### config.mk
export PLATFORM = asap7
export DESIGN_NAME = addsub_arbiter
export DESIGN_NICKNAME = d
export VERILOG_FILES = /design/src/rtl/addsub_arb_pkg.sv /design/src/rtl/addsub_arbiter_rr_pick.sv /design/src/rtl/addsub_arbiter.sv
export SDC_FILE = /design/constraint.sdc
export NUM_CORES = 1
export LEC_CHECK = 0
export ABC_AREA = 1
export BUFFER_PORTS_ARGS = -buffer_cell BUFx2_ASAP7_75t_R
export CAP_MARGIN = 5
export CORE_ASPECT_RATIO = 1.25
export CORE_UTILIZATION = 40
export CORNER = TC
export DETAILED_ROUTE_END_ITERATION = 8
export PLACE_DENSITY = 0.64
export SETUP_SLACK_MARGIN = 20.0
export SYNTH_ARGS = -nofsm -noshare
export SYNTH_HDL_FRONTEND = slang
export SYNTH_SLANG_ARGS = --single-unit
### constraint.sdc
# times in ps, capacitances in fF
create_clock -name i_clk -period 725 [get_ports i_clk]
set_input_delay 145 -clock i_clk [delete_from_list [all_inputs] [get_ports i_clk]]
set_output_delay 145 -clock i_clk [all_outputs]
set_load 0.5 [all_outputs]
### src/rtl/addsub_arb_pkg.sv
// Shared types and arithmetic helpers for addsub_arbiter.
// Optional build macro ADDSUB_ARB_SAT_EN: when defined, adder/subtractor
// saturate on signed overflow instead of wrapping.
package addsub_arb_pkg;

    typedef enum logic {OP_ADD = 1'b0, OP_SUB = 1'b1} op_t;
    typedef enum logic {ST_IDLE = 1'b0, ST_HOLD = 1'b1} state_t;

    localparam int INT_MAX = 32'sh7FFF_FFFF;
    localparam int INT_MIN = 32'sh8000_0000;

    // a + b; overflow only when both operands share a sign the sum lacks
    function automatic void adder(input int i_a, input int i_b, output int o);
        int s;
        s = i_a + i_b;
`ifdef ADDSUB_ARB_SAT_EN
        if ((i_a[31] == i_b[31]) && (s[31] != i_a[31]))
            o = i_a[31] ? INT_MIN : INT_MAX;
        else
            o = s;
`else
        o = s;
`endif
    endfunction

    // a - b; overflow only when operand signs differ and result sign leaves a's
    function automatic void subtractor(input int i_a, input int i_b, output int o);
        int d;
        d = i_a - i_b;
`ifdef ADDSUB_ARB_SAT_EN
        if ((i_a[31] != i_b[31]) && (d[31] != i_a[31]))
            o = i_a[31] ? INT_MIN : INT_MAX;
        else
            o = d;
`else
        o = d;
`endif
    endfunction

endpackage

### src/rtl/addsub_arbiter_rr_pick.sv
// Combinational round-robin pick: first set request at or above the
// pointer, wrapping modulo N. Returns one-hot grant, index and a hit flag.
module rr_pick #(
    parameter int N   = 4,
    parameter int IDW = $clog2(N)
) (
    input  logic [N-1:0]   i_req,
    input  logic [IDW-1:0] i_ptr,
    output logic [N-1:0]   o_gnt,
    output logic [IDW-1:0] o_win,
    output logic           o_any
);

    // Scan N positions starting at the pointer; the first hit wins
    always_comb begin
        int             k;
        logic [IDW-1:0] kk;
        o_gnt = '0;
        o_win = '0;
        o_any = 1'b0;
        k     = 0;
        kk    = '0;
        for (int i = 0; i < N; i++) begin
            k = int'(i_ptr) + i;
            if (k >= N) k = k - N;
            kk = IDW'(k);
            if (!o_any && i_req[kk]) begin
                o_any     = 1'b1;
                o_gnt[kk] = 1'b1;
                o_win     = kk;
            end
        end
    end

endmodule

### src/rtl/addsub_arbiter.sv
// Round-robin arbiter sharing one add/subtract datapath among N requesters.
// The granted request is computed in the accept cycle and registered, so
// the result appears one cycle after the grant and is held until i_rdy.
// Build macro ADDSUB_ARB_SAT_EN selects saturating arithmetic.
module addsub_arbiter
    import addsub_arb_pkg::*;
#(
    parameter int N   = 4,
    parameter int IDW = $clog2(N)
) (
    input  logic              i_clk,
    input  logic              i_rst,
    input  logic [N-1:0]      i_req,
    input  logic [N-1:0]      i_op,
    input  logic [N*32-1:0]   i_a,
    input  logic [N*32-1:0]   i_b,
    output logic [N-1:0]      o_gnt,
    output logic              o_valid,
    output logic [IDW-1:0]    o_id,
    output logic [31:0]       o_res,
    input  logic              i_rdy
);

    localparam logic [IDW-1:0] LAST = IDW'(N - 1);

    state_t         state_q;
    logic           valid_q;
    logic [IDW-1:0] id_q;
    logic [31:0]    res_q;
    logic [IDW-1:0] ptr_q;

    logic [N-1:0]   pick_gnt;
    logic [IDW-1:0] pick_win;
    logic           pick_any;

    logic           accept_ok;
    logic           accept;
    logic [31:0]    a_sel;
    logic [31:0]    b_sel;
    op_t            op_sel;
    logic [31:0]    res_d;
    logic [IDW-1:0] ptr_d;

    rr_pick #(.N(N), .IDW(IDW)) u_pick (
        .i_req (i_req),
        .i_ptr (ptr_q),
        .o_gnt (pick_gnt),
        .o_win (pick_win),
        .o_any (pick_any)
    );

    // A new operation may enter when idle, or when the held result leaves
    always_comb begin
        accept_ok = (state_q == ST_IDLE) || i_rdy;
        accept    = !i_rst && accept_ok && pick_any;
    end

    assign o_gnt = accept ? pick_gnt : '0;

    // Steer the winner's opcode and operands into the shared datapath
    always_comb begin
        a_sel  = '0;
        b_sel  = '0;
        op_sel = OP_ADD;
        for (int k = 0; k < N; k++) begin
            if (pick_win == IDW'(k)) begin
                a_sel  = i_a[32*k +: 32];
                b_sel  = i_b[32*k +: 32];
                op_sel = op_t'(i_op[k]);
            end
        end
    end

    // Shared adder/subtractor; both evaluated, opcode selects the result
    always_comb begin
        int sum;
        int diff;
        sum  = 0;
        diff = 0;
        adder(int'(a_sel), int'(b_sel), sum);
        subtractor(int'(a_sel), int'(b_sel), diff);
        res_d = (op_sel == OP_SUB) ? diff : sum;
    end

    // Pointer moves to the slot just past the winner
    always_comb begin
        ptr_d = (pick_win == LAST) ? '0 : pick_win + 1'b1;
    end

    // Control FSM with registered result, id, valid and pointer
    always_ff @(posedge i_clk) begin
        if (i_rst) begin
            state_q <= ST_IDLE;
            valid_q <= 1'b0;
            id_q    <= '0;
            res_q   <= '0;
            ptr_q   <= '0;
        end else if (accept) begin
            state_q <= ST_HOLD;
            valid_q <= 1'b1;
            id_q    <= pick_win;
            res_q   <= res_d;
            ptr_q   <= ptr_d;
        end else if ((state_q == ST_HOLD) && i_rdy) begin
            state_q <= ST_IDLE;
            valid_q <= 1'b0;
        end
    end

    assign o_valid = valid_q;
    assign o_id    = id_q;
    assign o_res   = res_q;

endmodule

==> results of run 1 <==
[flip-flops by register name, summed over array words and instances, names as in the netlist]
name / flops
o_id: 2
o_res: 32
ptr_q: 2
o_valid: 1
[synth_stat cells (all sizes together), types with 28 or more instances]
library cell and count:
XOR2 50, OAI22 33, OA21 34, DFFHQN 37, OAI21 115, INV 283, NOR3 41, AO21 40
NOR2 239, NAND2 234, BUF 59, AOI21 121, NAND3 74, AND3 28
[area by class of cell]
type / instances / area, um2 / area share, %
sequential: 37 / 10.8 / 4.77
tap: 162 / 4.72 / 2.09
multi-input combinational: 1113 / 131 / 57.9
clock buffer: 7 / 1.06 / 0.471
timing repair buffer: 746 / 65.9 / 29.1
inverter: 283 / 12.8 / 5.66
[worst max path at each step]
stage / endpoint / start / cells after the start
finish: o_res[20] / i_req[3] / 29
detailed placement: o_res[20] / i_req[2] / 28
global route: o_res[20] / ptr_q[0] / 28
CTS: o_res[31] / i_req[0] / 31
global placement: o_res[31] / i_req[0] / 29
floorplan: o_res[25] / i_req[1] / 28
[layer usage]
metal / vias up / track usage [%] / part of all wire (%)
M1: 6202 / - / -
M2: 7611 / 24.5 / 36
M3: 747 / 23.9 / 49
M4: 154 / 3.76 / 10
M5: 2 / 2.88 / 4.0
M6: 0 / 0 / 0.022
M7: - / 0 / 0
[per-stage QoR]
stage	setup TNS (ps)	setup WS [ps]	hold slack, ps	instance area [um2]	util, %
after global routing	-55.7	-9.21	57.4	226	58.6
final	0	13.3	53.6	226	58.6
after detailed placement	-1526	-83.2	54.2	209	54.1
after CTS	0	13.9	54.4	218	56.5
after global placement	-1260	-70.6	53.3	209	54.1
after floorplan	-116	-14.5	51.4	158	-
[repair_timing]
| item | CTS | global route |
|---|---|---|
| gates cloned | 4 | 3 |
| pin swaps | 83 | 91 |
| setup buffers | 55 | 47 |
| endpoints found under the setup margin | 21 | 23 |
| gates resized for setup | 58 | 54 |
[kinds of logic after synthesis]
| logic type | count (synthesis) | share of synthesized area, % |
|---|---|---|
| and+or+nand+nor | 647 | 43.3 |
| DFF | 37 | 6.89 |
| adders and majority gates | 2 | 0.214 |
| buffers and inverters | 342 | 12.8 |
| xor gates and xnor gates | 55 | 5.68 |
| AOI/OAI and AO/OA | 409 | 31.1 |
==> impl_metrics.yaml, run 1 <==
synth:
  synthCells: 1492
  syn_area_um2: 157
  synth_warnings: 1
  seq_area_frac_synth_pct: 6.89
  synth.avg_cell_area_um2: 0.105
  ys_seq_elements: 37
  synthArstFlopShare_pct: 0
  synth_cell_types: 39
  yosysTopAreaCell: "NOR2x1"
  syn_nets: 1760
  synthTopCellsByArea: "NOR2x1, NAND2x1, AOI21x1"
  synth_top_cell_area_share_pct: 12.0
  synth_ff_type: "DFFHQNx1"
setup_path:
  path_buf_inv: 8
  r2r-end: "o_res[20]"
  crit_arrival_ps: 745
  endpoint_kind: "register"
  r2r-start: "ptr_q[0]"
  start_kind: "input port"
  crit_type: "input port to register"
  worst-r2r-cell-count: 28
  cp_top_family: "simple AND/OR/NAND/NOR gates"
  rrSetupSlack_ps: 17
  crit_slowest_cell: "BUFx4"
  cp_max_fo: 6
  cpPeakStageDelay_ps: 36
  cp.required_ps: 759
clocking:
  clock_latency_ps: 48
  h-tree-depth: 2
  clock-root-buffer: "BUFx8"
  path_clk_slew_ps: 14
  cts_hold_buf: 0
  cts.sinks: 37
  cts_tree: "built"
  cts-buffers-inserted: 5
  clock_path_buffers: 2
floorplan:
  core_area_um2: 386
  pin_count: 306
  num_rows: 81
  die_height_um: 24.1
  die_area_um2: 475
  start_util_pct: 40.5
  die_w_um: 19.7
route:
  avgViaCountPerCell: 6.27
  first_iter_violations: 202
  route.vias.total: 14716
  wl_per_cell_um: 1.94
  drt-total-wl_um: 4550
  dr_wl_m3_um: 2250
  wl_m2_um: 1660
  drtAntennaViolNets: 0
  route.detailed.drc: 0
  firstDrtPassIters: 4
  wl_m4_um: 466
layout:
  stdcell_count: 2348
  final_layout_size_suffix_gt1_share_pct: 45.9
  n_antenna_cell: 0
  area_delta_synth_final_pct: 44.5
  fill_cells: 2088
  fin_nets: 2454
  final_common_cell: "BUFx3"
  mostFrequentLayoutCells: "BUFx3, BUFx2, INVx1"
hold_path:
  hold_class: "register to register"
  hold_depth: 1
  min-delay-start: "o_res[1]"
  min_to: "o_res[1]"
placed_design:
  gp_congestion: 0.606
  place_hpwl_um: 4000
  place_inst: 2232
  portBuffers: 305
sta:
  slew_viol_final: 0
  finalSetupViolations: 0
  period_needed_ps: 712
  worstMarginPinSlew_ps: 175
  hold_viol_final: 0
  rsz0062_at_grt: "yes"
  fmax_mhz: 1410
  fin_crit_sh_pct: 98.2
  slew-limit-headroom_pct: 45.4
  skew_ps: 2.08
job:
  maxCapViolCount: 0
grt:
  grt_pass1_vias: 14323
  grt_start_max_net_pins: 34
  grt_usage_pct: 11.4
  overflow: 0
  grt_pass1_wl_um: 7000
run_status:
  status: "finished, final reports clean"
Power of run 1 is not shown: default switching activity piles up to over one toggle a cycle in this logic, so the estimate is an artifact.
==> run 2: changes to the inputs <==
ABC_AREA = 0   (was 1)
PLACE_DENSITY = 0.65   (was 0.64)
==> run 2 against run 1 <==
Against the previous run: synthesized cell count is 20% lower; critical path type unchanged; fmax up 2.0%; synthesized area decreased by 8.9%; via count decreased by 4.4%; worst hold slack improved by 2.4 ps.
==> impl_metrics.yaml, run 2 <==
run_status:
  status: "finished, final reports clean"
clocking:
  cts_hold_buf: 0
  path_clk_slew_ps: 22
  cts_tree: "built"
  cts.sinks: 37
  clock_path_buffers: 2
  clock_latency_ps: 56
  cts-buffers-inserted: 5
  clock-root-buffer: "BUFx4"
  h-tree-depth: 2
sta:
  fin_crit_sh_pct: 96.2
  finalSetupViolations: 0
  fmax_mhz: 1430
  slew-limit-headroom_pct: 67.9
  skew_ps: 3.93
  rsz0062_at_grt: "no"
  hold_viol_final: 0
  slew_viol_final: 0
  period_needed_ps: 698
  worstMarginPinSlew_ps: 103
layout:
  largest_reg_flops: 32
  register_area_um2: 10.8
  post-route-util_pct: 55.9
  mostFrequentLayoutCells: "BUFx2, BUFx3, AND2x2"
  final_layout_size_suffix_gt1_share_pct: 68.3
  area_delta_synth_final_pct: 37.2
  n_antenna_cell: 0
  fin_nets: 2018
  stdcell_count: 1904
  final_common_cell: "BUFx2"
  fill_cells: 2037
  multi_input_area_um2: 122
synth:
  syn_nets: 1464
  synthCells: 1196
  yosys-top-cells-count: "AND2x2, OA211x2, AO21x1"
  synth_warnings: 1
  synthMostInstantiatedCell: "AND2x2"
  synth.avg_cell_area_um2: 0.119
  synth_ff_type: "DFFHQNx1"
  yosysTopAreaCell: "AO211x2"
  ys_seq_elements: 37
  synth_cell_types: 43
  synth_top_cell_area_share_pct: 10.1
  seq_area_frac_synth_pct: 7.57
  synthArstFlopShare_pct: 0
  synthTopCellsByArea: "AO211x2, AND2x2, OA211x2"
  syn_area_um2: 143
setup_path:
  r2r-start: "ptr_q[1]"
  path_cells: "BUFx2, OAI21x1, AO221x2, BUFx10, OA211x2, AO211x2, AO22x2, OR3x1, BUFx6f, BUFx3, OR4x1, AO31x2, AO21x1, OR3x1, OA211x2, OR4x1, OA211x2, XOR2x2, OAI22x1"
  start_kind: "input port"
  crit_path_start: "i_req[3]"
  cpPeakStageDelay_ps: 48
  cp_common_cell: "OA211x2"
  crit_arrival_ps: 738
  cp_top_family: "compound AO/OA/AOI/OAI gates"
  crit_type: "input port to register"
  cp.required_ps: 765
  endpoint_kind: "register"
  cp_max_fo: 23
  crit_slowest_cell: "AO221x2"
  path_buf_inv: 4
grt:
  grt_pass1_wl_um: 6660
  grt_usage_pct: 11.6
  grt_pass1_vias: 13284
  grt_start_max_net_pins: 49
  overflow: 0
route:
  route.detailed.drc: 0
  drtAntennaViolNets: 0
  wl_m2_um: 1660
  firstDrtPassIters: 4
  route.vias.total: 14064
  first_iter_violations: 266
  wl_m4_um: 390
  wl_per_cell_um: 2.32
  dr_wl_m3_um: 2130
  avgViaCountPerCell: 7.39
  drt-total-wl_um: 4420
floorplan:
  die_area_um2: 437
  start_util_pct: 40.7
  pin_count: 306
  core_area_um2: 350
  num_rows: 77
  die_w_um: 18.9
  die_height_um: 23.1
power_and_ir_drop:
  total_leakage_power_nw: 169
  irDropWorstVdd_mv: 1.74
  p_per_area_mw_per_mm2: 6620
hold_path:
  min-delay-start: "o_res[30]"
  hold_class: "register to register"
placed_design:
  gp_congestion: 0.639
  place_inst: 1886
  place_hpwl_um: 3870
  portBuffers: 305
job:
  maxCapViolCount: 0
[run 2: cell type report]
type	count	share of cell area, %
Clock buffer	6	0.365
Timing Repair Buffer	638	27.9
Clock inverter	1	0.0373
Multi-Input combinational cell	1010	62.6
Inverter	58	1.30
Sequential cell	37	5.51
Tap cell	154	2.30
[run 2: path summary, 6_finish.rpt]
check / depth (start not counted) / to / slack, ps
max reg2reg: 17 / o_res[27] / 58
max: 19 / o_res[30] / 27
min reg2reg: 1 / o_res[30] / 56
min: 1 / o_res[30] / 56
[run 2: what timing repair did]
action,4_1_cts,5_1_grt
resized for setup,0,16
setup buffers,0,7
setup endpoints to repair,0,7
[run 2: worst reg2reg max path: cells and delay by family (launching register included)]
family                    cells  stage delay, ps
xor gates and xnor gates      2              66
DFF                           1              63
AOI/OAI and AO/OA             8             286
and+or+nand+nor               3              98
buffers and inverters         4             142
[run 2: where the power goes]
part / internal (mW) / switching [mW] / leakage (nW)
clock network: 0.0188 / 0.0198 / 0.981
registers: 0.102 / 0.0108 / 8.42
logic: 0.657 / 0.488 / 159
total: 0.778 / 0.518 / 169
[run 2: cell families after synthesis]
group	count (synthesis)	synth area share, %
AND/OR/NAND/NOR	410	26.4
AO/OA/AOI/OAI	494	47.6
buffers and inverters	149	6.83
adder cells (fa/ha/maj)	23	2.17
XOR/XNOR	83	9.35
flip-flops	37	7.57
[run 2: stage by stage]
step           hold slack (ps)  worst slack [ps]  power (mW)  instance area (um2)  TNS (ps)
2_1_floorplan             50.7              16.3       0.903                  143         0
3_3_place_gp              55.2             -30.6        1.24                  193      -216
3_5_place_dp              54.8             -33.9        1.25                  193      -260
4_1_cts                   54.8              29.6        1.29                  194         0
5_1_grt                   56.1              19.2        1.35                  196         0
6_report                  56.0              27.3        1.30                  196         0
[run 2: per-layer routing]
layer	vias up	track usage, %	part of all wire, %
M4	164	2.80	8.8
M2	7454	26.0	38
M7	-	0	0
M6	0	0	0
M1	5638	-	-
M3	808	23.8	48
M5	0	3.71	5.4
Note: power is estimated with default switching activity, not from simulation.
==> run 3: changes to the inputs <==
PLACE_DENSITY = 0.71   (was 0.65)
REMOVE_ABC_BUFFERS = 1   (was not set)
==> run 3 against run 2 <==
Against the previous run: first-iteration DRC count is 7.9% lower; wire length is 1.0% lower; fmax hardly changed; non-clock buffer count is 48 higher; clock power is 33% higher; sequential cell count stayed put; setup slack worse by 0.12 ps; clock skew is 1.0 ps lower; critical path depth is 2 higher; die area stayed put; utilization is 1.5 points higher; global-route usage is 0.38 points lower; critical path type unchanged.
==> impl_metrics.yaml, run 3 (synthesized netlist as in run 2, its figures left out) <==
placed_design:
  place_hpwl_um: 3630
  gp_congestion: 0.603
  pre_cts_ws_ps: -61.7
  portBuffers: 305
  place_inst: 1891
grt:
  grt_pass1_wl_um: 6490
  grt_pass1_vias: 13572
  grt_usage_pct: 11.2
  overflow: 0
  grt_start_max_net_pins: 38
hold_path:
  hold_class: "register to register"
clocking:
  cts-buffers-inserted: 5
  cts.sinks: 37
  clock_path_buffers: 2
  cts_tree: "built"
  clock-root-buffer: "BUFx4"
  clock_latency_ps: 57
  h-tree-depth: 2
  path_clk_slew_ps: 23
  cts_hold_buf: 0
power_and_ir_drop:
  total_leakage_power_nw: 177
  irDropWorstVdd_mv: 2.05
  p_per_area_mw_per_mm2: 6610
route:
  avgViaCountPerCell: 7.42
  route.vias.total: 14495
  firstDrtPassIters: 4
  dr_wl_m3_um: 2220
  drt-total-wl_um: 4380
  wl_m2_um: 1560
  wl_per_cell_um: 2.24
  route.detailed.drc: 0
  drtAntennaViolNets: 0
  wl_m4_um: 378
  first_iter_violations: 245
floorplan:
  die_w_um: 18.9
  die_area_um2: 437
  die_height_um: 23.1
  pin_count: 306
  num_rows: 77
  start_util_pct: 40.7
  core_area_um2: 350
sta:
  hold_viol_final: 0
  slew-limit-headroom_pct: 64.8
  period_needed_ps: 698
  setup_slack_ps: 27.2
  slew_viol_final: 0
  final.setup.tns_ps: 0
  fmax_mhz: 1430
  rsz0062_at_grt: "no"
  finalSetupViolations: 0
  worstMarginPinSlew_ps: 113
  skew_ps: 2.88
  fin_crit_sh_pct: 96.2
layout:
  fill_cells: 1911
  mostFrequentLayoutCells: "BUFx3, BUFx2, AND2x2"
  fin_nets: 2067
  n_antenna_cell: 0
  final_layout_size_suffix_gt1_share_pct: 69.2
  final_common_cell: "BUFx3"
  area_delta_synth_final_pct: 40.8
  largest_reg_flops: 32
  stdcell_count: 1954
setup_path:
  start_kind: "input port"
  crit_type: "input port to register"
  crit_arrival_ps: 742
  cp.required_ps: 769
  cp_max_fo: 13
  endpoint_kind: "register"
run_status:
  status: "finished, final reports clean"
job:
  maxCapViolCount: 0
[run 3: repair_timing]
action	in CTS	in global routing
pin swaps	6	42
resized for setup	13	33
endpoints found under the hold margin	0	0
setup buffers	7	38
cloned	3	8
setup endpoints to repair	8	16
[run 3: through the flow]
| stage | power (mW) | hold slack [ps] | instance area (um2) | utilization (%) |
|---|---|---|---|---|
| final | 1.33 | 54.5 | 201 | 57.3 |
| after global routing | 1.38 | 56.5 | 201 | 57.3 |
| after CTS | 1.29 | 55.0 | 195 | 55.7 |
| after detailed placement | 1.24 | 55.1 | 192 | 54.9 |
| after global placement | 1.22 | 55.6 | 192 | 54.9 |
| after floorplan | 0.885 | 50.7 | 135 | - |
[run 3: report_power, final]
group	switching [mW]	total (mW)	leakage (nW)	internal (mW)
Combinational	0.490	1.16	167	0.673
Sequential	0.0106	0.112	8.42	0.102
Clock	0.0221	0.0513	1.53	0.0292
Total	0.523	1.33	177	0.804
[run 3: worst max-delay path, stage by stage]
cell and delay (ps):
BUFx6f 14, INVx2 8, AO21x2 34, BUFx12f 25, OAI21x1 24, BUFx3 25
BUFx2 27, AO211x2 37, AO22x2 34, OR3x1 28, BUFx6f 24, BUFx3 19
OA31x2 28, XNOR2x2 37, XOR2x2 41, AND5x1 44, OA211x2 29, OR3x1 24
AO221x1 36, XNOR2x1 22, AO22x1 22
[run 3: cell type report]
cell class                 instances  area (um2)  share of cell area (%)
inverter                          58        2.60                    1.29
multi-input combinational       1011         122                    61.0
tap                              154        4.49                    2.24
clock inverter                     1      0.0729                  0.0363
sequential                        37        10.8                    5.37
timing repair buffer             686        59.4                    29.6
clock buffer                       7        1.06                   0.530
[run 3: metal layers]
layer / vias to the layer above / global-route usage [%] / part of all wire [%]
M4: 191 / 2.30 / 8.6
M2: 7662 / 24.0 / 36
M1: 5740 / - / -
M3: 902 / 24.3 / 51
M6: 0 / 0 / 0
M5: 0 / 3.64 / 5.1
M7: - / 0 / 0
[run 3: path summary, 6_finish.rpt]
path / startpoint / slack [ps] / end / cells after the start
setup reg to reg: ptr_q[1] / 42 / o_res[31] / 20
hold / removal: o_res[30] / 54 / o_res[30] / 1
hold reg to reg: o_res[30] / 54 / o_res[30] / 1
setup / recovery: i_req[3] / 27 / o_res[31] / 21
